This design was run with modified .lib files in place of the original ASAP7 PDK's. Gate delays, capacitances and power were changed (see the excerpt below), so these are not the results of the original ASAP7. The PDK's .lef, .gds and wire RC files are unchanged.

===== src/rtl/mmio_host_seq_if.sv =====
// Byte-wide MMIO bus between the host sequencer (master) and the coprocessor
// register shadow (slave); rdata is combinational from the slave during cs&&rd.
interface mmio_host_seq_if;
    logic       cs;
    logic       rd;
    logic       wr;
    logic [7:0] addr;
    logic [7:0] wdata;
    logic [7:0] rdata;

    modport master (output cs, rd, wr, addr, wdata, input rdata);
    modport slave  (input cs, rd, wr, addr, wdata, output rdata);
endinterface


===== src/rtl/mmio_host_seq.sv =====
// Bus-initiator sequencer: turns one compute request into the MMIO write sequence,
// polls STATUS.valid with a timeout, reads G and returns it on a ready/valid port.
module mmio_host_seq #(
    parameter int START_GAP = 2,
    parameter int TIMEOUT   = 1024
) (
    input  logic            clk,
    input  logic            rst_n,
    input  logic            req_valid,
    output logic            req_ready,
    input  logic [7:0]      req_T,
    input  logic [7:0]      req_dT,
    input  logic            req_reg_mode,
    input  logic            req_dt_mode,
    input  logic            req_init,
    input  logic            req_load_thr,
    output logic [4:0]      thr_idx,
    input  logic [7:0]      thr_data,
    output logic            rsp_valid,
    input  logic            rsp_ready,
    output logic [7:0]      rsp_G,
    output logic            rsp_timeout,
    mmio_host_seq_if.master bus
);
    localparam int            CW       = $clog2(TIMEOUT + 1);
    localparam logic [CW-1:0] GAP_END  = CW'(START_GAP + 1);
    localparam logic [CW-1:0] CNT_MAX  = CW'(TIMEOUT);
    localparam logic [CW-1:0] CNT_ONE  = CW'(1);
    localparam logic [4:0]    THR_LAST = 5'd23;

    typedef enum logic [3:0] {
        S_IDLE  = 4'd0,
        S_INIT  = 4'd1,
        S_THR   = 4'd2,
        S_MODE  = 4'd3,
        S_WT    = 4'd4,
        S_WDT   = 4'd5,
        S_START = 4'd6,
        S_GAP   = 4'd7,
        S_POLL  = 4'd8,
        S_READG = 4'd9,
        S_RESP  = 4'd10
    } state_t;

    state_t        state_r;
    state_t        next_state_s;
    logic [7:0]    t_r;
    logic [7:0]    dt_r;
    logic          reg_mode_r;
    logic          dt_mode_r;
    logic          load_thr_r;
    logic [4:0]    thr_idx_r;
    logic [4:0]    thr_idx_s;
    logic [CW-1:0] cnt_r;
    logic [CW-1:0] cnt_s;
    logic          cs_r;
    logic          rd_r;
    logic          wr_r;
    logic [7:0]    addr_r;
    logic [7:0]    wdata_r;
    logic          cs_s;
    logic          rd_s;
    logic          wr_s;
    logic [7:0]    addr_s;
    logic [7:0]    wdata_s;
    logic          ready_r;
    logic          rsp_valid_r;
    logic          rsp_timeout_r;
    logic [7:0]    rsp_g_r;
    logic          req_fire_s;
    logic          f_reg_s;
    logic          f_dtm_s;

    // Mode bits are needed by the very first write, which is built in the accept cycle.
    assign req_fire_s = req_valid && ready_r;
    assign f_reg_s    = req_fire_s ? req_reg_mode : reg_mode_r;
    assign f_dtm_s    = req_fire_s ? req_dt_mode  : dt_mode_r;

    assign req_ready   = ready_r;
    assign rsp_valid   = rsp_valid_r;
    assign rsp_G       = rsp_g_r;
    assign rsp_timeout = rsp_timeout_r;
    assign thr_idx     = thr_idx_r;
    assign bus.cs      = cs_r;
    assign bus.rd      = rd_r;
    assign bus.wr      = wr_r;
    assign bus.addr    = addr_r;
    assign bus.wdata   = wdata_r;

    // Next-state decode.
    // thr_idx runs one ahead of the bus so thr_data can be registered into wdata;
    // it wraps to 0 while the last threshold write is on the bus.
    always_comb begin
        next_state_s = state_r;
        case (state_r)
            S_IDLE: begin
                if (req_fire_s) begin
                    if (req_init) begin
                        next_state_s = S_INIT;
                    end else if (req_load_thr) begin
                        next_state_s = S_THR;
                    end else begin
                        next_state_s = S_MODE;
                    end
                end else begin
                    next_state_s = S_IDLE;
                end
            end
            S_INIT:  next_state_s = load_thr_r ? S_THR : S_MODE;
            S_THR:   next_state_s = (thr_idx_r == 5'd0) ? S_MODE : S_THR;
            S_MODE:  next_state_s = S_WT;
            S_WT:    next_state_s = dt_mode_r ? S_START : S_WDT;
            S_WDT:   next_state_s = S_START;
            S_START: next_state_s = S_GAP;
            S_GAP:   next_state_s = (cnt_r == GAP_END) ? S_POLL : S_GAP;
            S_POLL: begin
                if (bus.rdata[0]) begin
                    next_state_s = S_READG;
                end else if (cnt_r >= CNT_MAX) begin
                    next_state_s = S_RESP;
                end else begin
                    next_state_s = S_POLL;
                end
            end
            S_READG: next_state_s = S_RESP;
            S_RESP:  next_state_s = rsp_ready ? S_IDLE : S_RESP;
            default: next_state_s = S_IDLE;
        endcase
    end

    // Bus access for the state being entered, so strobes leave a register.
    always_comb begin
        cs_s      = 1'b0;
        rd_s      = 1'b0;
        wr_s      = 1'b0;
        addr_s    = 8'h00;
        wdata_s   = 8'h00;
        thr_idx_s = 5'd0;
        case (next_state_s)
            S_INIT: begin
                cs_s    = 1'b1;
                wr_s    = 1'b1;
                addr_s  = 8'h01;
                wdata_s = {4'b0000, 1'b1, f_dtm_s, f_reg_s, 1'b0};
            end
            S_THR: begin
                cs_s      = 1'b1;
                wr_s      = 1'b1;
                addr_s    = 8'h10 + {3'b000, thr_idx_r};
                wdata_s   = thr_data;
                thr_idx_s = (thr_idx_r == THR_LAST) ? 5'd0 : (thr_idx_r + 5'd1);
            end
            S_MODE: begin
                cs_s    = 1'b1;
                wr_s    = 1'b1;
                addr_s  = 8'h01;
                wdata_s = {5'b00000, f_dtm_s, f_reg_s, 1'b0};
            end
            S_WT: begin
                cs_s    = 1'b1;
                wr_s    = 1'b1;
                addr_s  = 8'h02;
                wdata_s = t_r;
            end
            S_WDT: begin
                cs_s    = 1'b1;
                wr_s    = 1'b1;
                addr_s  = 8'h03;
                wdata_s = dt_r;
            end
            S_START: begin
                cs_s    = 1'b1;
                wr_s    = 1'b1;
                addr_s  = 8'h01;
                wdata_s = {5'b00000, dt_mode_r, reg_mode_r, 1'b1};
            end
            S_POLL: begin
                cs_s   = 1'b1;
                rd_s   = 1'b1;
                addr_s = 8'h00;
            end
            S_READG: begin
                cs_s   = 1'b1;
                rd_s   = 1'b1;
                addr_s = 8'h04;
            end
            default: cs_s = 1'b0;
        endcase
    end

    // Cycle counter from the START write; saturates at TIMEOUT.
    always_comb begin
        if (next_state_s == S_START) begin
            cnt_s = CNT_ONE;
        end else if (((state_r == S_START) || (state_r == S_GAP) || (state_r == S_POLL))
                     && (cnt_r != CNT_MAX)) begin
            cnt_s = cnt_r + CNT_ONE;
        end else begin
            cnt_s = cnt_r;
        end
    end

    // State, bus and handshake registers.
    always_ff @(posedge clk or negedge rst_n) begin
        if (!rst_n) begin
            state_r     <= S_IDLE;
            cs_r        <= 1'b0;
            rd_r        <= 1'b0;
            wr_r        <= 1'b0;
            addr_r      <= 8'h00;
            wdata_r     <= 8'h00;
            thr_idx_r   <= 5'd0;
            cnt_r       <= '0;
            ready_r     <= 1'b1;
            rsp_valid_r <= 1'b0;
        end else begin
            state_r     <= next_state_s;
            cs_r        <= cs_s;
            rd_r        <= rd_s;
            wr_r        <= wr_s;
            addr_r      <= addr_s;
            wdata_r     <= wdata_s;
            thr_idx_r   <= thr_idx_s;
            cnt_r       <= cnt_s;
            ready_r     <= (next_state_s == S_IDLE);
            rsp_valid_r <= (next_state_s == S_RESP);
        end
    end

    // Request fields captured on acceptance.
    always_ff @(posedge clk or negedge rst_n) begin
        if (!rst_n) begin
            t_r        <= 8'h00;
            dt_r       <= 8'h00;
            reg_mode_r <= 1'b0;
            dt_mode_r  <= 1'b0;
            load_thr_r <= 1'b0;
        end else if (req_fire_s) begin
            t_r        <= req_T;
            dt_r       <= req_dT;
            reg_mode_r <= req_reg_mode;
            dt_mode_r  <= req_dt_mode;
            load_thr_r <= req_load_thr;
        end else begin
            t_r        <= t_r;
            dt_r       <= dt_r;
            reg_mode_r <= reg_mode_r;
            dt_mode_r  <= dt_mode_r;
            load_thr_r <= load_thr_r;
        end
    end

    // Result capture: G from the 0x04 read, or zero with the timeout flag.
    always_ff @(posedge clk or negedge rst_n) begin
        if (!rst_n) begin
            rsp_g_r       <= 8'h00;
            rsp_timeout_r <= 1'b0;
        end else if (state_r == S_READG) begin
            rsp_g_r       <= bus.rdata;
            rsp_timeout_r <= 1'b0;
        end else if ((state_r == S_POLL) && (next_state_s == S_RESP)) begin
            rsp_g_r       <= 8'h00;
            rsp_timeout_r <= 1'b1;
        end else begin
            rsp_g_r       <= rsp_g_r;
            rsp_timeout_r <= rsp_timeout_r;
        end
    end
endmodule


===== src/flat_wrapper.sv =====
// flat-port wrapper written by rule: the top's interface ports become plain ports
module mmio_host_seq_flat 
#(
    parameter int START_GAP = 2,
    parameter int TIMEOUT   = 1024
)
  (clk, rst_n, req_valid, req_ready, req_T, req_dT, req_reg_mode, req_dt_mode, req_init, req_load_thr, thr_idx, thr_data, rsp_valid, rsp_ready, rsp_G, rsp_timeout, bus_cs, bus_rd, bus_wr, bus_addr, bus_wdata, bus_rdata);
  mmio_host_seq_if bus_i ();
  input  logic clk;
  input  logic rst_n;
  input  logic req_valid;
  output logic req_ready;
  input  logic [7:0] req_T;
  input  logic [7:0] req_dT;
  input  logic req_reg_mode;
  input  logic req_dt_mode;
  input  logic req_init;
  input  logic req_load_thr;
  output logic [4:0] thr_idx;
  input  logic [7:0] thr_data;
  output logic rsp_valid;
  input  logic rsp_ready;
  output logic [7:0] rsp_G;
  output logic rsp_timeout;
  output wire logic [$bits(bus_i.cs)-1:0] bus_cs;
  output wire logic [$bits(bus_i.rd)-1:0] bus_rd;
  output wire logic [$bits(bus_i.wr)-1:0] bus_wr;
  output wire logic [$bits(bus_i.addr)-1:0] bus_addr;
  output wire logic [$bits(bus_i.wdata)-1:0] bus_wdata;
  input wire logic [$bits(bus_i.rdata)-1:0] bus_rdata;
  assign bus_cs = bus_i.cs;
  assign bus_rd = bus_i.rd;
  assign bus_wr = bus_i.wr;
  assign bus_addr = bus_i.addr;
  assign bus_wdata = bus_i.wdata;
  assign bus_i.rdata = bus_rdata;
  mmio_host_seq #(.START_GAP(START_GAP), .TIMEOUT(TIMEOUT)) u_core (.clk(clk), .rst_n(rst_n), .req_valid(req_valid), .req_ready(req_ready), .req_T(req_T), .req_dT(req_dT), .req_reg_mode(req_reg_mode), .req_dt_mode(req_dt_mode), .req_init(req_init), .req_load_thr(req_load_thr), .thr_idx(thr_idx), .thr_data(thr_data), .rsp_valid(rsp_valid), .rsp_ready(rsp_ready), .rsp_G(rsp_G), .rsp_timeout(rsp_timeout), .bus(bus_i));
endmodule

===== config.mk =====
export PLATFORM = asap7
export DESIGN_NAME = mmio_host_seq_flat
export DESIGN_NICKNAME = d
export VERILOG_FILES = /design/src/rtl/mmio_host_seq_if.sv /design/src/rtl/mmio_host_seq.sv /design/src/flat_wrapper.sv
export SDC_FILE = /design/constraint.sdc
export NUM_CORES = 1
export LEC_CHECK = 0
export BUFFER_PORTS_ARGS = -buffer_cell BUFx2_ASAP7_75t_R
export CAP_MARGIN = 20
export CORE_UTILIZATION = 40
export CORNER = WC
export DETAILED_ROUTE_END_ITERATION = 8
export GPL_TIMING_DRIVEN = 0
export PLACE_DENSITY_LB_ADDON = 0.1
export SYNTH_ARGS = -nofsm -noshare
export SYNTH_HDL_FRONTEND = slang
export SYNTH_SLANG_ARGS = --single-unit
export WC_NLDM_LIB_FILES = /design/modified/asap7sc7p5t_AO_RVT_SS_nldm_211120.lib /design/modified/asap7sc7p5t_INVBUF_RVT_SS_nldm_220122.lib /design/modified/asap7sc7p5t_OA_RVT_SS_nldm_211120.lib /design/modified/asap7sc7p5t_SIMPLE_RVT_SS_nldm_211120.lib /design/modified/asap7sc7p5t_SEQ_RVT_SS_nldm_220123.lib

===== constraint.sdc =====
# times in ps, capacitances in fF
create_clock -name clk -period 920 [get_ports clk]
set_clock_uncertainty 10 [all_clocks]
set_input_delay 138 -clock clk [delete_from_list [all_inputs] [get_ports clk]]
set_output_delay 138 -clock clk [all_outputs]
set_load 5 [all_outputs]

===== asap7_excerpts/config.mk =====
# From asap7/config.mk (excerpt)
# A value set with ?= is a default, which the design's own settings replace.
export DONT_USE_CELLS          = *x1p*_ASAP7* *xp*_ASAP7*
export DONT_USE_CELLS          += SDF* ICG*
export IO_PLACER_H             ?= M4
export IO_PLACER_V             ?= M5
export PLACE_DENSITY ?= 0.60
export MIN_ROUTING_LAYER       ?= M2
export MIN_CLK_ROUTING_LAYER   ?= M4
export MAX_ROUTING_LAYER       ?= M7

===== asap7_excerpts/tech.lef =====
# From asap7/lef/asap7_tech_1x_201209.lef (excerpt)
LAYER M1
  TYPE ROUTING ;
  DIRECTION VERTICAL ;
  PITCH 0.036 ;
  WIDTH 0.018 ;
END M1
LAYER M2
  TYPE ROUTING ;
  DIRECTION HORIZONTAL ;
  WIDTH 0.018 ;
  PITCH 0.045 0.036 ;
END M2
LAYER M3
  TYPE ROUTING ;
  DIRECTION VERTICAL ;
  PITCH 0.036 ;
  WIDTH 0.018 ;
END M3
LAYER M4
  TYPE ROUTING ;
  DIRECTION HORIZONTAL ;
  PITCH 0.048 ;
  WIDTH 0.024 ;
END M4
LAYER M5
  TYPE ROUTING ;
  DIRECTION VERTICAL ;
  PITCH 0.048 ;
  WIDTH 0.024 ;
END M5
LAYER M6
  TYPE ROUTING ;
  DIRECTION HORIZONTAL ;
  PITCH 0.064 ;
  WIDTH 0.032 ;
END M6
LAYER M7
  TYPE ROUTING ;
  DIRECTION VERTICAL ;
  PITCH 0.064 ;
  WIDTH 0.032 ;
  TYPE ROUTING ;
  DIRECTION VERTICAL ;
END M7
# From asap7/lef/asap7sc7p5t_28_R_1x_220121a.lef (excerpt)
SITE asap7sc7p5t
  CLASS CORE ;
  SIZE 0.054 BY 0.270 ;
END asap7sc7p5t

===== asap7_excerpts/setRC.tcl =====
# From asap7/setRC.tcl (excerpt)
# Resistance in kohm and capacitance in fF, per um of wire. Final timing uses extracted values instead.
set_layer_rc -layer M2 -resistance 4.62311E-02 -capacitance 1.84542E-01
set_layer_rc -layer M3 -resistance 3.63251E-02 -capacitance 1.53955E-01
set_layer_rc -layer M4 -resistance 2.03083E-02 -capacitance 1.89434E-01
set_layer_rc -layer M5 -resistance 1.93005E-02 -capacitance 1.71593E-01
set_layer_rc -layer M6 -resistance 1.18619E-02 -capacitance 1.76146E-01
set_layer_rc -layer M7 -resistance 1.25311E-02 -capacitance 1.47030E-01
set_wire_rc -signal -resistance 3.23151E-02 -capacitance 1.73323E-01
set_wire_rc -clock -resistance 5.13971E-02 -capacitance 1.44549E-01

===== asap7_excerpts/modified/cells.lib =====
/* modified .lib (not the original values) */
/* An excerpt, not the whole library; the values are the modified ones that the flow read. Cells:
   for some kinds of gate, the type with the most instances after synthesis of run 1. It also covers
   part of the worst setup path after synthesis of run 1. Delay tables are given for some arcs of
   that path, cut to the rows and columns near its slews and loads. Where several tables fit an
   arc's edges, the slowest sets its delay; tables that set no delay on this path are left out. The
   other tables are samples, cut to their first index points. All files have the units and
   conditions of the first. Other cells, attributes and tables are omitted. */
/* /design/modified/asap7sc7p5t_AO_RVT_SS_nldm_211120.lib (modified) */
library (asap7sc7p5t_AO_RVT_SS_nldm_211120) {
  delay_model : table_lookup;
  capacitive_load_unit (1,ff);
  leakage_power_unit : "1pW";
  time_unit : "1ps";
  voltage_unit : "1V";
  nom_voltage : 0.63;
  lu_table_template (delay_template_7x7_x1) {
    variable_1 : input_net_transition;
    variable_2 : total_output_net_capacitance;
  }
  cell (AO211x2_ASAP7_75t_R) {
    area : 0.23328;
    pin (Y) {
      direction : output;
      function : "(A1 * A2) + (B) + (C)";
      max_capacitance : 92.16;
      timing () {
        related_pin : "C";
        timing_sense : positive_unate;
        timing_type : combinational;
        when : "(A1 * !A2 * !B)";
        cell_rise (delay_template_7x7_x1) {
          index_1 ("40, 80");
          index_2 ("2.88, 5.76, 11.52");
          values ( \
            "92.9307, 112.076, 148.279", \
            "116.59, 136.102, 172.374" \
          );
        }
      }
    }
    pin (A1) {
      direction : input;
      capacitance : 0.843544;
    }
    pin (A2) {
      direction : input;
      capacitance : 0.793978;
    }
    pin (B) {
      direction : input;
      capacitance : 0.768002;
    }
    pin (C) {
      direction : input;
      capacitance : 0.807729;
    }
  }
  cell (AO21x1_ASAP7_75t_R) {
    area : 0.08748;
    leakage_power () {
      value : 1228.59;
    }
    pin (Y) {
      direction : output;
      function : "(A1 * A2) + (B)";
      max_capacitance : 46.08;
    }
    pin (A1) {
      direction : input;
      capacitance : 0.514506;
    }
    pin (A2) {
      direction : input;
      capacitance : 0.528252;
    }
    pin (B) {
      direction : input;
      capacitance : 0.529141;
    }
  }
}
/* /design/modified/asap7sc7p5t_INVBUF_RVT_SS_nldm_220122.lib (modified) */
library (asap7sc7p5t_INVBUF_RVT_SS_nldm_211120) {
  lu_table_template (delay_template_7x7_x1) {
    variable_1 : input_net_transition;
    variable_2 : total_output_net_capacitance;
  }
  power_lut_template (power_template_7x7_x1) {
    variable_1 : input_transition_time;
    variable_2 : total_output_net_capacitance;
  }
  cell (BUFx2_ASAP7_75t_R) {
    area : 0.0729;
    leakage_power () {
      value : 1452.14;
    }
    pin (Y) {
      direction : output;
      function : "A";
      max_capacitance : 92.16;
    }
    pin (A) {
      direction : input;
      capacitance : 0.501435;
    }
  }
  cell (BUFx3_ASAP7_75t_R) {
    area : 0.08748;
    pin (Y) {
      direction : output;
      function : "A";
      max_capacitance : 92.16;
      timing () {
        related_pin : "A";
        timing_sense : positive_unate;
        timing_type : combinational;
        cell_fall (delay_template_7x7_x1) {
          index_1 ("10, 20, 40");
          index_2 ("1.44, 2.88, 5.76");
          values ( \
            "37.2691, 42.0441, 49.9969", \
            "42.4218, 47.2016, 55.1739", \
            "52.2253, 56.9687, 64.971" \
          );
        }
      }
    }
    pin (A) {
      direction : input;
      capacitance : 0.58183;
    }
  }
  cell (INVx1_ASAP7_75t_R) {
    area : 0.04374;
    leakage_power () {
      value : 523.297;
    }
    pin (Y) {
      direction : output;
      function : "!A";
      max_capacitance : 46.08;
      internal_power () {
        related_pin : "A";
        rise_power (power_template_7x7_x1) {
          index_1 ("5, 10");
          index_2 ("0.72, 1.44");
          values ( \
            "0.129436, 0.131434", \
            "0.125736, 0.128584" \
          );
        }
      }
    }
    pin (A) {
      direction : input;
      capacitance : 0.567191;
    }
  }
  cell (INVx2_ASAP7_75t_R) {
    area : 0.05832;
    pin (Y) {
      direction : output;
      function : "!A";
      max_capacitance : 92.16;
      timing () {
        related_pin : "A";
        timing_sense : negative_unate;
        timing_type : combinational;
        cell_rise (delay_template_7x7_x1) {
          index_1 ("20, 40");
          index_2 ("1.44, 2.88");
          values ( \
            "24.2424, 32.573", \
            "32.0944, 43.7521" \
          );
        }
      }
    }
    pin (A) {
      direction : input;
      capacitance : 1.08717;
    }
  }
}
/* /design/modified/asap7sc7p5t_OA_RVT_SS_nldm_211120.lib (modified) */
library (asap7sc7p5t_OA_RVT_SS_nldm_211120) {
  lu_table_template (delay_template_7x7_x1) {
    variable_1 : input_net_transition;
    variable_2 : total_output_net_capacitance;
  }
  cell (OA211x2_ASAP7_75t_R) {
    area : 0.11664;
    pin (Y) {
      direction : output;
      function : "(A1 * B * C) + (A2 * B * C)";
      max_capacitance : 92.16;
      timing () {
        related_pin : "C";
        timing_sense : positive_unate;
        timing_type : combinational;
        when : "(A1 * A2 * B)";
        cell_fall (delay_template_7x7_x1) {
          index_1 ("40, 80");
          index_2 ("1.44, 2.88");
          values ( \
            "119.114, 130.126", \
            "145.615, 156.488" \
          );
        }
      }
    }
    pin (A1) {
      direction : input;
      capacitance : 0.420842;
    }
    pin (A2) {
      direction : input;
      capacitance : 0.447705;
    }
    pin (B) {
      direction : input;
      capacitance : 0.339396;
    }
    pin (C) {
      direction : input;
      capacitance : 0.348895;
    }
  }
  cell (OA21x2_ASAP7_75t_R) {
    area : 0.10206;
    leakage_power () {
      value : 2645.42;
    }
    pin (Y) {
      direction : output;
      function : "(A1 * B) + (A2 * B)";
      max_capacitance : 92.16;
    }
    pin (A1) {
      direction : input;
      capacitance : 0.477095;
    }
    pin (A2) {
      direction : input;
      capacitance : 0.504919;
    }
    pin (B) {
      direction : input;
      capacitance : 0.494395;
    }
  }
}
/* /design/modified/asap7sc7p5t_SIMPLE_RVT_SS_nldm_211120.lib (modified) */
library (asap7sc7p5t_SIMPLE_RVT_SS_nldm_211120) {
  lu_table_template (delay_template_7x7_x1) {
    variable_1 : input_net_transition;
    variable_2 : total_output_net_capacitance;
  }
  power_lut_template (power_template_7x7_x1) {
    variable_1 : input_transition_time;
    variable_2 : total_output_net_capacitance;
  }
  cell (AND3x1_ASAP7_75t_R) {
    area : 0.08748;
    leakage_power () {
      value : 1115.77;
    }
    pin (Y) {
      direction : output;
      function : "(A * B * C)";
      max_capacitance : 46.08;
      internal_power () {
        related_pin : "C";
        rise_power (power_template_7x7_x1) {
          index_1 ("5, 10, 20");
          index_2 ("0.72, 1.44");
          values ( \
            "0.105002, 0.108904", \
            "0.102496, 0.106312", \
            "0.0990058, 0.102579" \
          );
        }
      }
    }
    pin (A) {
      direction : input;
      capacitance : 0.554155;
    }
    pin (B) {
      direction : input;
      capacitance : 0.516244;
    }
    pin (C) {
      direction : input;
      capacitance : 0.515446;
    }
  }
  cell (AND3x4_ASAP7_75t_R) {
    area : 0.20412;
    pin (Y) {
      direction : output;
      function : "(A * B * C)";
      max_capacitance : 184.32;
      timing () {
        related_pin : "A";
        timing_sense : positive_unate;
        timing_type : combinational;
        cell_fall (delay_template_7x7_x1) {
          index_1 ("40, 80, 160");
          index_2 ("2.88, 5.76, 11.52");
          values ( \
            "71.2528, 78.9898, 91.5724", \
            "90.539, 98.5163, 111.431", \
            "117.365, 126.221, 140.07" \
          );
        }
      }
    }
    pin (A) {
      direction : input;
      capacitance : 0.938948;
    }
    pin (B) {
      direction : input;
      capacitance : 0.896516;
    }
    pin (C) {
      direction : input;
      capacitance : 0.928696;
    }
  }
  cell (NAND2x1_ASAP7_75t_R) {
    area : 0.08748;
    leakage_power () {
      value : 979.104;
    }
    pin (Y) {
      direction : output;
      function : "(!A) + (!B)";
      max_capacitance : 46.08;
      timing () {
        related_pin : "A";
        timing_sense : negative_unate;
        timing_type : combinational;
        cell_rise (delay_template_7x7_x1) {
          index_1 ("5, 10, 20");
          index_2 ("0.72, 1.44, 2.88");
          values ( \
            "26.5693, 34.9941, 51.4886", \
            "29.4877, 37.9848, 54.5479", \
            "35.7671, 44.2126, 60.7761" \
          );
        }
      }
    }
    pin (A) {
      direction : input;
      capacitance : 1.08213;
    }
    pin (B) {
      direction : input;
      capacitance : 1.0816;
    }
  }
  cell (NOR2x1_ASAP7_75t_R) {
    area : 0.08748;
    leakage_power () {
      value : 1000.87;
    }
    pin (Y) {
      direction : output;
      function : "(!A * !B)";
      max_capacitance : 46.08;
    }
    pin (A) {
      direction : input;
      capacitance : 1.3633;
    }
    pin (B) {
      direction : input;
      capacitance : 1.3857;
    }
  }
  cell (NOR3x2_ASAP7_75t_R) {
    area : 0.2916;
    pin (Y) {
      direction : output;
      function : "(!A * !B * !C)";
      max_capacitance : 92.16;
      timing () {
        related_pin : "A";
        timing_sense : negative_unate;
        timing_type : combinational;
        cell_fall (delay_template_7x7_x1) {
          index_1 ("80, 160, 320");
          index_2 ("5.76, 11.52");
          values ( \
            "94.4598, 126.588", \
            "130.298, 174.25", \
            "182.441, 242.059" \
          );
        }
      }
    }
    pin (A) {
      direction : input;
      capacitance : 3.62999;
    }
    pin (B) {
      direction : input;
      capacitance : 3.53335;
    }
    pin (C) {
      direction : input;
      capacitance : 3.2483;
    }
  }
  cell (OR3x1_ASAP7_75t_R) {
    area : 0.08748;
    leakage_power () {
      value : 997.444;
    }
    pin (Y) {
      direction : output;
      function : "(A) + (B) + (C)";
      max_capacitance : 46.08;
      timing () {
        related_pin : "A";
        timing_sense : positive_unate;
        timing_type : combinational;
        cell_rise (delay_template_7x7_x1) {
          index_1 ("5, 10");
          index_2 ("0.72, 1.44");
          values ( \
            "20.7909, 26.0579", \
            "22.6757, 27.9687" \
          );
        }
      }
    }
    pin (A) {
      direction : input;
      capacitance : 0.7359;
    }
    pin (B) {
      direction : input;
      capacitance : 0.68461;
    }
    pin (C) {
      direction : input;
      capacitance : 0.685308;
    }
  }
  cell (TIEHIx1_ASAP7_75t_R) {
    area : 0.04374;
    leakage_power () {
      value : 0.857675;
    }
    pin (H) {
      direction : output;
      function : "1";
    }
  }
  cell (XOR2x2_ASAP7_75t_R) {
    area : 0.16038;
    leakage_power () {
      value : 1909.09;
    }
    pin (Y) {
      direction : output;
      function : "(A * !B) + (!A * B)";
      max_capacitance : 92.16;
      timing () {
        related_pin : "A";
        timing_sense : positive_unate;
        timing_type : combinational;
        when : "!B";
        cell_rise (delay_template_7x7_x1) {
          index_1 ("5, 10");
          index_2 ("1.44, 2.88, 5.76");
          values ( \
            "66.0891, 78.3046, 99.3519", \
            "69.0032, 81.1926, 102.225" \
          );
        }
      }
    }
    pin (A) {
      direction : input;
      capacitance : 1.10143;
    }
    pin (B) {
      direction : input;
      capacitance : 1.1715;
    }
  }
}
/* /design/modified/asap7sc7p5t_SEQ_RVT_SS_nldm_220123.lib (modified) */
library (asap7sc7p5t_SEQ_RVT_SS_nldm_220123) {
  lu_table_template (delay_template_7x7) {
    variable_1 : input_net_transition;
    variable_2 : total_output_net_capacitance;
  }
  power_lut_template (passive_power_template_7x1) {
    variable_1 : input_transition_time;
  }
  cell (DFFASRHQNx1_ASAP7_75t_R) {
    area : 0.37908;
    leakage_power () {
      value : 3283.6;
    }
    pin (QN) {
      direction : output;
      function : "IQN";
      max_capacitance : 46.08;
      timing () {
        related_pin : "CLK";
        timing_sense : non_unate;
        timing_type : rising_edge;
        cell_fall (delay_template_7x7) {
          index_1 ("5, 10, 20");
          index_2 ("0.72, 1.44, 2.88, 5.76");
          values ( \
            "120.518, 134.548, 155.841, 186.666", \
            "123.266, 137.327, 158.625, 189.429", \
            "128.819, 142.845, 164.15, 194.967" \
          );
        }
      }
    }
    pin (CLK) {
      direction : input;
      capacitance : 0.525118;
      internal_power () {
        when : "(!D * !RESETN * !SETN * !QN)";
        rise_power (passive_power_template_7x1) {
          index_1 ("5, 10, 20");
          values ( \
            "0.290807, 0.288654, 0.285242" \
          );
        }
      }
    }
    pin (D) {
      direction : input;
      capacitance : 0.638651;
    }
    pin (RESETN) {
      direction : input;
      capacitance : 0.85187;
    }
    pin (SETN) {
      direction : input;
      capacitance : 1.24196;
    }
    ff (IQN,IQNN) {
      clear : "!SETN";
      clocked_on : "CLK";
      next_state : "!D";
      preset : "!RESETN";
    }
  }
}

The following results are with the modified .lib, not the original.
Word-level counts from Yosys, hierarchy flattened

Index checks and enable logic that the tools add are counted.

Logic and storage cells: 83
Input port bits: 40
Flip-flop bits (word level): 69

Magnitude comparators: 1
Equality and inequality tests: 22
Multiplexer cells: 26
Reductions and logical operators: 14
Add/sub/neg operators: 3

Operators by type and width:

| kind                                                              | number |
|---|---|
| 8-bit one-hot mux with 6 select lines                             | 1 |
| 4-bit one-hot mux with 11 select lines                            | 1 |
| 8-bit one-hot mux with 5 select lines                             | 1 |
| 4-bit by 3-bit == test with 1-bit output (second input constant)  | 7 |
| 4-bit == test (second input constant)                             | 6 |
| 11-bit two-way mux                                                | 2 |
| 4-bit two-way mux                                                 | 5 |
| 4-bit by 2-bit == test with 1-bit output (second input constant)  | 4 |
| 8-bit two-way mux                                                 | 2 |
| 11-bit by 1-bit adder with 11-bit output (second input constant)  | 1 |
| 11-bit by 2-bit == test with 1-bit output (second input constant) | 1 |
| 11-bit >= comparator (second input constant)                      | 1 |
| 11-bit != test (second input constant)                            | 1 |
| 1-bit two-way mux                                                 | 10 |
| 5-bit two-way mux                                                 | 2 |
| 4-bit by 1-bit == test with 1-bit output (second input constant)  | 2 |
| 4-bit zero test                                                   | 2 |
| 8-bit OR reduction                                                | 1 |
| 5-bit by 5-bit adder with 6-bit output (first input constant)     | 1 |
| 6-bit OR reduction                                                | 1 |
| 5-bit by 1-bit adder with 5-bit output (second input constant)    | 1 |
| 5-bit == test (second input constant)                             | 1 |
| 5-bit zero test                                                   | 1 |
| 2-bit two-way mux                                                 | 2 |
| 5 further kinds                                                   | 9 |

Depth between registers and ports, before layout

Gate-level depths: netlist of run 1.

Depth in word-level cells: 8
Mapped depth: 9

Worst setup path after synthesis of run 1

OpenSTA, ideal clock, no wires.

Kind: register to register
Start point: register u_core.state_r[1]
End point: register u_core.thr_idx_r[3], in the netlist u_core.thr_idx[3]
Required time: 891.5 ps
Library setup time: 18.5 ps
Arrival: 859.9 ps
Cell stages (with the launch flop): 9
Period minus slack after synthesis: 888.4 ps
Slack: 31.6 ps
Path through: DFFASRHQNx1 -> BUFx4f -> INVx2 -> AND5x1 -> AO211x2 -> NOR3x2 -> AND3x4 -> OA211x2 -> BUFx3

Longest elaborated chain between the ends: 4
Elaborated cells between the ends (all ways): 14
Classes of those cells: eq/ne (11); mux (2); reduce/logical (1)

Ends and longest elaborated chain:

| what                                         | line                 | source |
|---|---|---|
| start: declaration                           | mmio_host_seq.sv:45  | `state_t state_r;` |
| start signal: assignment                     | mmio_host_seq.sv:217 | `state_r <= next_state_s;` |
| 4-bit == test, or another cell as far along  | mmio_host_seq.sv:95  | `case (state_r)` |
| 4-bit one-hot mux with 11 select lines (*)   | mmio_host_seq.sv:95  |  |
| 4-bit by 2-bit == test with 1-bit output (*) | mmio_host_seq.sv:139 | `case (next_state_s)` |
| 5-bit two-way mux (*)                        | mmio_host_seq.sv:139 |  |
| via u_core.thr_idx_s[3]                      | mmio_host_seq.sv:53  | `logic [4:0] thr_idx_s;` |
| end signal: assignment                       | mmio_host_seq.sv:223 | `thr_idx_r <= thr_idx_s;` |
| end: declaration                             | mmio_host_seq.sv:52  | `logic [4:0] thr_idx_r;` |

The timed path passes the listed nets; every way through them passes the cells marked *.
A chain may end at the register's enable or synchronous reset.

Worst setup path in the final report of run 1

Start point: register u_core.cnt_r[3]
End point: register u_core.thr_idx_r[3], in the netlist u_core.thr_idx[3]

Elaborated cells between the ends (all ways): 8
Classes of those cells: order compare (1); eq/ne (2); mux (5)

RTL lines:

| what                                      | line                 | source |
|---|---|---|
| start: declaration                        | mmio_host_seq.sv:54  | `logic [CW-1:0] cnt_r;` |
| start signal: assignment                  | mmio_host_seq.sv:224 | `cnt_r <= cnt_s;` |
| 11-bit by 2-bit == test with 1-bit output | mmio_host_seq.sv:115 | `S_GAP: next_state_s = (cnt_r == GAP_END) ? S_POLL : S_GAP;` |
| 4-bit two-way mux                         | mmio_host_seq.sv:115 |  |
| 4-bit one-hot mux with 11 select lines    | mmio_host_seq.sv:95  |  |
| via u_core.next_state_s[3]                | mmio_host_seq.sv:46  | `state_t next_state_s;` |
| 4-bit by 2-bit == test with 1-bit output  | mmio_host_seq.sv:139 |  |
| 5-bit two-way mux                         | mmio_host_seq.sv:139 |  |
| via u_core.thr_idx_s[3]                   | mmio_host_seq.sv:53  |  |

The timed path passes the listed nets, and every way through them passes these cells.

Cells and area after synthesis of run 1, for the excerpt's cell types

Instances and area:

| cell type                     | number | total area (um2) |
|---|---|---|
| DFFASRHQNx1                   | 67     | 25.398 |
| INVx1                         | 58     | 2.537 |
| AND3x1                        | 29     | 2.537 |
| AO21x1                        | 27     | 2.362 |
| NOR2x1                        | 13     | 1.137 |
| OR3x1                         | 13     | 1.137 |
| BUFx2                         | 13     | 0.948 |
| NAND2x1                       | 11     | 0.962 |
| OA21x2                        | 7      | 0.714 |
| OA211x2                       | 3      | 0.350 |
| BUFx3                         | 3      | 0.262 |
| INVx2                         | 3      | 0.175 |
| NOR3x2                        | 2      | 0.583 |
| XOR2x2                        | 2      | 0.321 |
| AO211x2                       | 1      | 0.233 |
| AND3x4                        | 1      | 0.204 |
| TIEHIx1                       | 1      | 0.044 |
| types not in the excerpt (22) | 79     | 9.098 |
| total                         | 333    | 49.003 |

Worst setup path after synthesis of run 1, arc by arc

OpenSTA, ideal clock, no wires.

Kind: register to register
Launch clock arrival: 0.0 ps

Arc by arc:

| cell type   | pins      | transitions  | input slew (ps) | load (fF) | arc delay (ps) | arrival at the output (ps) |
|---|---|---|---|---|---|---|
| DFFASRHQNx1 | CLK -> QN | rise -> fall | 0.0             | 1.83      | 137.6          | 137.6 |
| BUFx4f      | A -> Y    | fall -> fall | 73.6            | 7.67      | 77.1           | 214.7 |
| INVx2       | A -> Y    | fall -> rise | 39.9            | 2.61      | 41.6           | 256.3 |
| AND5x1      | C -> Y    | rise -> rise | 48.2            | 0.81      | 98.1           | 354.4 |
| AO211x2     | C -> Y    | rise -> rise | 42.9            | 6.61      | 119.1          | 473.5 |
| NOR3x2      | A -> Y    | rise -> fall | 107.6           | 6.50      | 111.5          | 585.0 |
| AND3x4      | A -> Y    | fall -> fall | 131.0           | 5.10      | 114.2          | 699.2 |
| OA211x2     | C -> Y    | fall -> fall | 41.3            | 0.58      | 113.4          | 812.6 |
| BUFx3       | A -> Y    | fall -> fall | 35.4            | 0.63      | 47.3           | 859.9 |

Arrival: 859.9 ps
Required time: 891.5 ps
Slack: 31.6 ps

The following results are with the modified .lib, not the original.
==> results by group, run 1 <==
Run status
  – Status: complete, no violations

Synth
  – Synthesized area per cell: 0.147 µm²
  – Cells after Synth: 333
  – Netlist Area Pre-Place: 49.0 µm²
  – YS warnings: 1
  – Ys flop type: DFFASRHQNx1
  – Synth cell types: 39
  – Fraction of registers with async set/reset: 100%
  – Sequential fraction of the synthesis area: 51.8%
  – Synthesized flop and latch total: 67

STA
  – Setup ws final: 14.0 ps
  – TNS Setup: 0 ps
  – Hold Vio Cnt, Final: 0
  – Measured slew at the worst slew-check pin: 195 ps
  – Crit path time final: 906 ps
  – Rel. slew slack: 39.0%
  – Setup violators final: 0
  – Slew Limit Fails: 0
  – RSZ-0062 raised after global routing: true
  – Tcrit/Tclk final: 98.5%
  – Peak Freq: 1.10 GHz

Power and ir drop
  – Combinational Power Share: 50.2%
  – Sw Share: 37.2%
  – Psw: 0.137 mW
  – IR Drop Worst-Case VDD: 2560 µV
  – Internal power: 0.231 mW
  – Leak: 511 nW
  – PD cells: 5810 nW/µm²
  – Clock network fraction of total power: 12.0%
  – Flop pwr share: 37.8%

Floorplan
  – Chip width: 13.1 µm
  – Row count: 40
  – Number of I/O pins: 75
  – Die area: 171 µm²
  – Initial core utilization: 41.2%
  – Die Height: 13.1 µm
  – Total core area: 119 µm²

Routing
  – Drt via density: 6.04
  – Via count: 3,579
  – Starting DRC count in detailed routing: 61
  – Final WL: 987 µm
  – Initial DRT Pass Iterations: 3
  – DRC errors left: 0
  – ANT nets after route: 0
  – WL/cell: 1.66 µm

CTS
  – Num CTS Buffers: 9
  – Worst skew pair latency: 135 ps
  – Max clock buf depth: 2
  – Root Buffer: BUFx4
  – H-tree lvl count: 3
  – CTS clk-pin slew, worst paths: 49 ps
  – Sink Count: 67
  – CTS tree: done

Final layout
  – Post-route cell area: 63.4 µm²
  – Share of post-route cells with drive strength above 1: 36.8%
  – Fill cells: 711
  – Area growth syn-to-layout: 29.5%
  – Register Area: 25.4 µm²
  – Multi-input gate area in the final layout: 19.0 µm²
  – # diodes: 0
  – Nets: 550

GRT
  – Largest net degree at the start of global routing: 28
  – GRT Total Usage: 7.34%
  – Vias in the first global route: 3,433
  – GR Overflow Total: 0
  – First-pass GRT wire length: 1580 µm

Critical path
  – Slowest stage delay, CP: 178 ps
  – Critical path class: reg -> reg
  – Critical Path RT: 1044 ps
  – CP startpoint kind: flip-flop
  – CP Cell Sequence: AND4x1 -> AND4x2 -> AO32x1 -> BUFx5 -> NOR2x2 -> AND3x4 -> OA211x2 -> BUFx3
  – Cell at the slowest stage of the critical path: DFFASRHQNx1
  – R2R depth: 8
  – Crit-path max FO: 8
  – CP Capture Type: flip-flop
  – Crit path arrival time: 1030 ps

Job
  – Max-cap violations: 0

Placement
  – Gpl congestion: 0.550
  – DPL Wire Length: 739 µm
  – Placed Area: 60.5 µm²
  – Placement Setup Slack: -48.5 ps
  – IO Port Bufs: 72

Worst hold path
  – HP Class: in -> async
layer usage:
layer	global-route usage (%)	part of all wire (%)	wire, µm	vias up
M7	0	0	0	-
M6	0	0	0	0
M5	2.61	4.3	42	0
M4	2.95	9.3	92	48
M3	14.5	49	481	188
M2	16.1	38	371	1948
M1	-	-	-	1395
cell type report:
class | count | share of cell area, %
timing repair buffer | 99 | 12.3
buffer | 20 | 2.74
clock inverter | 4 | 0.460
clock buffer | 10 | 1.61
multi-input combinational | 182 | 30.0
inverter | 62 | 4.41
tap | 80 | 3.68
sequential | 67 | 40.0
tie | 69 | 4.76
path summary, 6_finish.rpt:
kind,from,slack [ps],endpoint
max reg2reg,u_core.cnt_r[3],14,u_core.thr_idx[3]
min reg2reg,u_core.rsp_timeout,139,u_core.rsp_timeout
max,u_core.cnt_r[3],14,u_core.thr_idx[3]
min,rst_n,8,u_core.cnt_r[4]
max in group asynchronous,rst_n,722,u_core.req_ready
min in group clk,req_dT[2],42,u_core.dt_r[2]
kinds of logic (layout without fill, tap and decap cells):
group           Yosys count  count (layout)  synth area share [%]
simple gates            110             110                  21.8
flops                    67              67                  51.8
compound gates           70              70                  16.4
other cells               2              69                 0.179
buf+inv                  82             195                  9.19
xor+xnor                  2               2                 0.655
cell usage after synthesis (5+ instances only):
| library cell | number | area, µm² |
|---|---|---|
| OR3x1 | 13 | 1.14 |
| DFFASRHQNx1 | 67 | 25.4 |
| AO21x1 | 27 | 2.36 |
| OA21x2 | 7 | 0.714 |
| INVx1 | 58 | 2.54 |
| NOR2x1 | 13 | 1.14 |
| BUFx2 | 13 | 0.948 |
| AND3x1 | 29 | 2.54 |
| NAND2x1 | 11 | 0.962 |
| OAI21x1 | 5 | 0.583 |
| AO22x1 | 8 | 1.05 |
| AND2x2 | 15 | 1.31 |
| OR2x2 | 8 | 0.700 |
| AO222x2 | 6 | 1.05 |
| AND4x1 | 5 | 0.510 |
cell usage in the layout, fill, tap and decap left out, drive strengths merged:
| cell | Yosys | final |
|---|---|---|
| AO221 | 5 | 5 |
| AO32 | 4 | 4 |
| OAI21 | 5 | 5 |
| OR2 | 8 | 8 |
| OA211 | 3 | 3 |
| OA21 | 7 | 7 |
| BUF | 20 | 129 |
| AO222 | 6 | 6 |
| OR3 | 13 | 13 |
| AND5 | 4 | 4 |
| NOR3 | 2 | 2 |
| AND3 | 30 | 30 |
| AO22 | 8 | 8 |
| INV | 62 | 66 |
| AND2 | 16 | 16 |
| NAND2 | 12 | 12 |
| XOR2 | 2 | 2 |
| OR5 | 1 | 1 |
| DFFASRHQN | 67 | 67 |
| AO21 | 27 | 27 |
| OR4 | 3 | 3 |
| AND4 | 6 | 6 |
| TIELO | 1 | 2 |
| NOR2 | 15 | 15 |
| AO211 | 1 | 1 |
| TIEHI | 1 | 67 |
| AOI21 | 4 | 4 |
repair_timing:
action	CTS	global route
resized for setup	0	2
setup endpoints to repair	28	14
pin swaps	2	6
hold buffers	1	0
setup buffers	7	14
hold endpoints to repair	14	0
cloned	0	0
critical path: cells and delay by family, from the launching register on:
kind	cells	cell delay (ps)
buffers and inverters	2	114
AO/OA/AOI/OAI	2	222
AND/OR/NAND/NOR	4	378
flip-flops	1	178
through the flow:
step | total power [mW] | instances | util, % | hold WS [ps]
after CTS | 0.367 | 579 | 52.4 | 4.52
after detailed placement | 0.320 | 557 | 50.8 | 138
final | 0.368 | 593 | 53.3 | 7.84
after global routing | 0.382 | 593 | 53.3 | 0.623
after floorplan | 0.287 | 400 | - | 63.7
after global placement | 0.319 | 552 | 50.0 | 136
flip-flops by register name, summed over array words and instances, names as in the netlist, 4 cells and up:
register and cells:
u_core.state_r 4, u_core.bus.addr 6, u_core.thr_idx 5, u_core.t_r 8, u_core.dt_r 8, u_core.bus.wdata 8
u_core.rsp_G 8, u_core.cnt_r 11
power groups by stage:
stage / clock network, mW / logic (mW) / registers [mW]
4_1_cts: 0.0451 / 0.183 / 0.139
2_1_floorplan: 0 / 0.146 / 0.141
5_1_grt: 0.0473 / 0.194 / 0.141
3_3_place_gp: 0 / 0.176 / 0.142
6_report: 0.0444 / 0.185 / 0.139
3_5_place_dp: 0 / 0.178 / 0.142
(Power assumes the default switching activity.)
==> inputs of run 2 (changes only) <==
--- a/config.mk
+++ b/config.mk
@@ -11,7 +11,8 @@
 export CORNER = WC
 export DETAILED_ROUTE_END_ITERATION = 8
 export GPL_TIMING_DRIVEN = 0
-export PLACE_DENSITY_LB_ADDON = 0.1
+export PLACE_DENSITY = 0.68
+export SETUP_SLACK_MARGIN = 20.0
 export SYNTH_ARGS = -nofsm -noshare
 export SYNTH_HDL_FRONTEND = slang
 export SYNTH_SLANG_ARGS = --single-unit
The following results are with the modified .lib, not the original.
==> results by group, run 2 (synthesis results as in run 1) <==
GRT
  – First-pass GRT wire length: 1600 µm (+1.3%)
  – Largest net degree at the start of global routing: 28 (unchanged)
  – GR Overflow Total: 0 (unchanged)
  – Vias in the first global route: 3,443 (+0.29%)
  – GRT Total Usage: 7.47% (+0.12 points)

Job
  – Max-cap violations: 0 (unchanged)

Critical path
  – Worst Setup SP: u_core.state_r[3]
  – Crit path arrival time: 967 ps (-63 ps)
  – Slowest stage delay, CP: 184 ps (+6 ps)
  – Cell at the slowest stage of the critical path: DFFASRHQNx1
  – CP Cell Sequence: INVx2 -> BUFx3 -> OR3x1 -> NOR2x2 -> NOR3x2 -> INVx4 -> AND3x4 -> BUFx6f -> AND3x1
  – CP Capture Type: flip-flop
  – Reg2Reg Setup Slack: 33 ps (+19 ps)
  – Crit-path max FO: 6 (-2)
  – R2R depth: 9 (+1)
  – Reg2reg start: u_core.state_r[3]
  – Critical Path Sink: u_core.thr_idx[2]
  – Critical path class: reg -> reg
  – CP startpoint kind: flip-flop
  – RR Endpoint: u_core.thr_idx[2]
  – Critical Path RT: 1000 ps (-44 ps)

CTS
  – H-tree lvl count: 3 (unchanged)
  – Max clock buf depth: 2 (unchanged)
  – Root Buffer: BUFx4
  – CTS clk-pin slew, worst paths: 49 ps (about the same)
  – Num CTS Buffers: 9 (unchanged)
  – Sink Count: 67 (unchanged)
  – Worst skew pair latency: 134 ps (about the same)
  – CTS tree: done

Power and ir drop
  – Sw Share: 36.3% (-0.87 points)
  – Internal power: 0.250 mW (+8.3%)
  – PD cells: 6040 nW/µm² (+4.0%)
  – Flop pwr share: 35.3% (-2.5 points)
  – Combinational Power Share: 52.3% (+2.1 points)
  – Design Power: 0.393 mW (+6.8%)
  – Leak: 538 nW (+5.4%)
  – IR Drop Worst-Case VDD: 3590 µV (+40%)
  – Psw: 0.143 mW (+4.3%)
  – Clock network fraction of total power: 12.4% (+0.4 points)

Floorplan
  – Total core area: 119 µm² (unchanged)
  – Die area: 171 µm² (unchanged)
  – Initial core utilization: 41.2% (unchanged)
  – Row count: 40 (unchanged)
  – Number of I/O pins: 75 (unchanged)
  – Chip width: 13.1 µm (unchanged)
  – Die Height: 13.1 µm (unchanged)

Routing
  – DRC errors left: 0 (unchanged)
  – WL/cell: 1.70 µm (+1.9%)
  – Via count: 3,747 (+4.7%)
  – Initial DRT Pass Iterations: 4 (+1)
  – Starting DRC count in detailed routing: 50 (-18%)
  – Final WL: 1030 µm (+4.5%)
  – ANT nets after route: 0 (unchanged)
  – Drt via density: 6.16 (+2.1%)

STA
  – Measured slew at the worst slew-check pin: 189 ps (-6.20 ps)
  – Crit path time final: 887 ps (-19.0 ps)
  – Tcrit/Tclk final: 96.4% (-2.1 points)
  – Setup violators final: 0 (unchanged)
  – Hold Vio Cnt, Final: 0 (unchanged)
  – Slew Limit Fails: 0 (unchanged)
  – Rel. slew slack: 41.0% (+1.9 points)
  – WHS: 44.0 ps (+36.2 ps)
  – TNS Setup: 0 ps (unchanged)
  – RSZ-0062 raised after global routing: true
  – Peak Freq: 1.13 GHz (+2.1%)

Final layout
  – Fill cells: 652 (-8.3%)
  – Area growth syn-to-layout: 33.0%
  – Max reg flops: 11 (unchanged)
  – Nets: 563 (+2.4%)
  – Share of post-route cells with drive strength above 1: 38.6% (+1.8 points)
  – Largest reg by FF count: u_core.cnt_r
  – Most frequent cells in the layout: BUFx2 (110), DFFASRHQNx1 (67), TIEHIx1 (67), INVx1 (57), AND3x1 (29)
  – # diodes: 0 (unchanged)
  – Most common cell after layout, fill and taps aside: BUFx2

Run status
  – Status: complete, no violations

Worst hold path
  – HP Class: in -> async

Placement
  – IO Port Bufs: 72 (unchanged)
  – Gpl congestion: 0.590 (+7.3%)
  – DPL Wire Length: 732 µm (-0.92%)
[run 2: cell types whose count changed in the layout (fill, tap and decap cells not counted), moves of 3 or more]
cell    previous run  this run
BUFx6f             2         6
BUFx4             10        13
BUFx2            105       110
BUFx3              7        10
[run 2: how the worst min path moves through the flow]
stage	start	end	slack, ps	cells after the start
floorplan	rst_n	u_core.req_ready	64	0
global placement	u_core.rsp_timeout	u_core.rsp_timeout	137	1
CTS	rst_n	u_core.cnt_r[5]	5	2
global route	rst_n	u_core.cnt_r[5]	34	3
finish	rst_n	u_core.cnt_r[6]	44	3
detailed placement	rst_n	u_core.cnt_r[6]	137	1
[run 2: metal layers]
metal	wire (µm)	part of all wire (%)	global-route usage [%]
M4	94	9.1	1.90
M5	62	6.0	3.71
M2	364	35	16.9
M3	509	49	14.4
M6	0	0	0
M7	0	0	0
[run 2: critical path, delay by kind of cell (launching register included)]
| family | cells | cell delay, ps |
|---|---|---|
| buffers and inverters | 4 | 243 |
| flip-flops | 1 | 184 |
| AND/OR/NAND/NOR | 5 | 403 |
[run 2: area by class of cell]
class / instances / area (µm²) / area share (%)
Buffer: 19 / 1.74 / 2.66
Clock buffer: 13 / 1.33 / 2.04
Clock inverter: 3 / 0.219 / 0.336
Inverter: 62 / 2.83 / 4.34
Multi-Input combinational cell: 183 / 19.3 / 29.6
Sequential cell: 67 / 25.4 / 39.0
Tap cell: 80 / 2.33 / 3.58
Tie cell: 69 / 3.02 / 4.63
Timing Repair Buffer: 112 / 9.03 / 13.9
[run 2: repair_timing]
action,4_1_cts,5_1_grt
endpoints found under the hold margin,14,2
cloned,1,1
hold buffers,1,1
resized for setup,2,9
setup endpoints to repair,31,28
pin swaps,5,10
setup buffers,16,17
[run 2: power groups by stage]
stage | Sequential, mW | Combinational, mW | Clock (mW)
2_1_floorplan | 0.141 | 0.146 | 0
3_3_place_gp | 0.142 | 0.176 | 0
3_5_place_dp | 0.142 | 0.177 | 0
4_1_cts | 0.139 | 0.191 | 0.0497
5_1_grt | 0.140 | 0.215 | 0.0522
6_report | 0.139 | 0.206 | 0.0486
[run 2: stage by stage]
stage                     utilization (%)  setup WS [ps]  cell area (µm²)  cells
after floorplan                         -           31.6             51.9    400
after global placement               50.0          -37.9             59.5    552
after detailed placement             50.7          -45.6             60.4    556
after CTS                            53.3           20.7             63.5    590
after global routing                 54.8           6.65             65.2    608
final                                54.8           33.0             65.2    608
==> inputs of run 3 (changes only) <==
--- a/config.mk
+++ b/config.mk
@@ -12,6 +12,7 @@
 export DETAILED_ROUTE_END_ITERATION = 8
 export GPL_TIMING_DRIVEN = 0
 export PLACE_DENSITY = 0.68
+export REMOVE_ABC_BUFFERS = 1
 export SETUP_SLACK_MARGIN = 20.0
 export SYNTH_ARGS = -nofsm -noshare
 export SYNTH_HDL_FRONTEND = slang
The following results are with the modified .lib, not the original.
==> results by group, run 3 (synthesis results as in run 1) <==
STA
  – Hold Vio Cnt, Final: 0 (unchanged)
  – Peak Freq: 1.11 GHz (-1.5%)
  – Rel. slew slack: 40.6% (-0.38 points)
  – Tcrit/Tclk final: 97.9% (+1.4 points)
  – TNS Setup: 0 ps (unchanged)
  – Setup violators final: 0 (unchanged)
  – Slew Limit Fails: 0 (unchanged)
  – Measured slew at the worst slew-check pin: 190 ps (+1.21 ps)
  – RSZ-0062 raised after global routing: true
  – Crit path time final: 900 ps (+13.3 ps)

GRT
  – GR Overflow Total: 0 (unchanged)
  – Vias in the first global route: 3,456 (+0.38%)
  – GRT Total Usage: 7.24% (-0.23 points)
  – Largest net degree at the start of global routing: 31 (+11%)
  – First-pass GRT wire length: 1570 µm (-2.1%)

Worst hold path
  – HP Class: in -> async

Power and ir drop
  – IR Drop Worst-Case VDD: 3320 µV (-7.5%)
  – Design Power: 0.385 mW (-2.1%)
  – PD cells: 6100 nW/µm² (+1.1%)
  – Leak: 503 nW (-6.6%)

Final layout
  – Final non-filler cell total: 582 (-4.3%)
  – Area growth syn-to-layout: 28.8%
  – Share of post-route cells with drive strength above 1: 36.3% (-2.4 points)
  – Most frequent cells in the layout: BUFx2 (85), DFFASRHQNx1 (67), TIEHIx1 (67), INVx1 (54), AND3x1 (29)
  – # diodes: 0 (unchanged)
  – Nets: 538 (-4.4%)
  – Largest reg by FF count: u_core.cnt_r
  – Max reg flops: 11 (unchanged)
  – Most common cell after layout, fill and taps aside: BUFx2

Floorplan
  – Number of I/O pins: 75 (unchanged)
  – Chip width: 13.1 µm (unchanged)
  – Die Height: 13.1 µm (unchanged)
  – Total core area: 119 µm² (unchanged)
  – Die area: 171 µm² (unchanged)
  – Initial core utilization: 41.2% (unchanged)
  – Row count: 40 (unchanged)

CTS
  – CTS clk-pin slew, worst paths: 50 ps (about the same)
  – Max clock buf depth: 2 (unchanged)
  – Num CTS Buffers: 9 (unchanged)
  – Sink Count: 67 (unchanged)
  – CTS tree: done
  – H-tree lvl count: 3 (unchanged)
  – Worst skew pair latency: 136 ps (+2 ps)
  – Root Buffer: BUFx4

Routing
  – Via count: 3,663 (-2.2%)
  – ANT nets after route: 0 (unchanged)
  – Drt via density: 6.29 (+2.1%)
  – Initial DRT Pass Iterations: 4 (unchanged)
  – DRC errors left: 0 (unchanged)
  – WL/cell: 1.71 µm (+0.62%)
  – Starting DRC count in detailed routing: 65 (+30%)
  – Final WL: 993 µm (-3.7%)

Critical path
  – Crit path arrival time: 1019 ps (+53 ps)
  – Critical Path RT: 1039 ps (+39 ps)
  – CP Capture Type: flip-flop
  – Critical path class: reg -> reg
  – CP startpoint kind: flip-flop
  – Crit-path max FO: 12 (+6)

Placement
  – Gpl congestion: 0.566 (-4.0%)
  – Inst Count DP: 542 (-2.5%)
  – DPL Wire Length: 718 µm (-2.0%)
  – IO Port Bufs: 72 (unchanged)

Job
  – Max-cap violations: 0 (unchanged)

Run status
  – Status: complete, no violations
run 3: worst paths after layout:
kind                                     from                   to  slack (ps)  cells past startpoint
hold / removal                          rst_n      u_core.cnt_r[4]          40                      3
max in group asynchronous               rst_n     u_core.req_ready         696                      4
min in group clk                    req_dT[2]       u_core.dt_r[2]          43                      2
hold reg to reg            u_core.rsp_timeout   u_core.rsp_timeout         138                      1
setup reg to reg             u_core.req_ready  u_core.bus.wdata[1]          20                      9
setup / recovery             u_core.req_ready  u_core.bus.wdata[1]          20                      9
run 3: layout make-up:
class	instances	area, µm²
inverter	62	2.86
multi-input combinational	184	19.3
clock inverter	4	0.277
tap	80	2.33
sequential	67	25.4
fill	654	55.8
clock buffer	11	1.12
timing repair buffer	105	8.79
tie	69	3.02
run 3: where the power goes:
| part | leakage (nW) | switching, mW | total, mW | internal (mW) |
|---|---|---|---|---|
| clock | 16.9 | 0.0256 | 0.0460 | 0.0204 |
| combinational | 369 | 0.102 | 0.199 | 0.0964 |
| sequential | 117 | 0.0146 | 0.141 | 0.126 |
run 3: repair_timing:
item | 4_1_cts | 5_1_grt
hold endpoints to repair | 12 | 4
hold buffers | 1 | 1
endpoints found under the setup margin | 35 | 24
resized for setup | 2 | 7
pin swaps | 4 | 12
setup buffers | 15 | 6
gates cloned | 1 | 1
run 3: worst max-delay path, cell delays in order (launching register included):
cell,delay (ps)
DFFASRHQNx1,156
INVx2,85
BUFx6f,77
NAND2x1,57
BUFx3,80
BUFx3,56
BUFx3,59
OA21x2,81
AO222x2,122
AO221x1,106
run 3: metal layers:
| layer | track usage (%) | vias up | wire length (µm) |
|---|---|---|---|
| M3 | 14.1 | 253 | 487 |
| M4 | 2.57 | 60 | 114 |
| M7 | 0 | - | 0 |
| M1 | - | 1376 | - |
| M6 | 0 | 0 | 0 |
| M5 | 3.22 | 0 | 55 |
| M2 | 15.8 | 1974 | 335 |
run 3: per-stage QoR:
| step | utilization [%] | instance area [µm²] | setup slack [ps] | hold slack [ps] |
|---|---|---|---|---|
| finish | 53.1 | 63.1 | 19.7 | 39.6 |
| global route | 53.1 | 63.1 | -1.58 | 33.0 |
| detailed placement | 49.8 | 59.3 | -99.5 | 137 |
| CTS | 52.2 | 62.1 | 24.1 | 5.13 |
| floorplan | - | 50.2 | -96.0 | 63.7 |
| global placement | 48.6 | 57.8 | -144 | 137 |
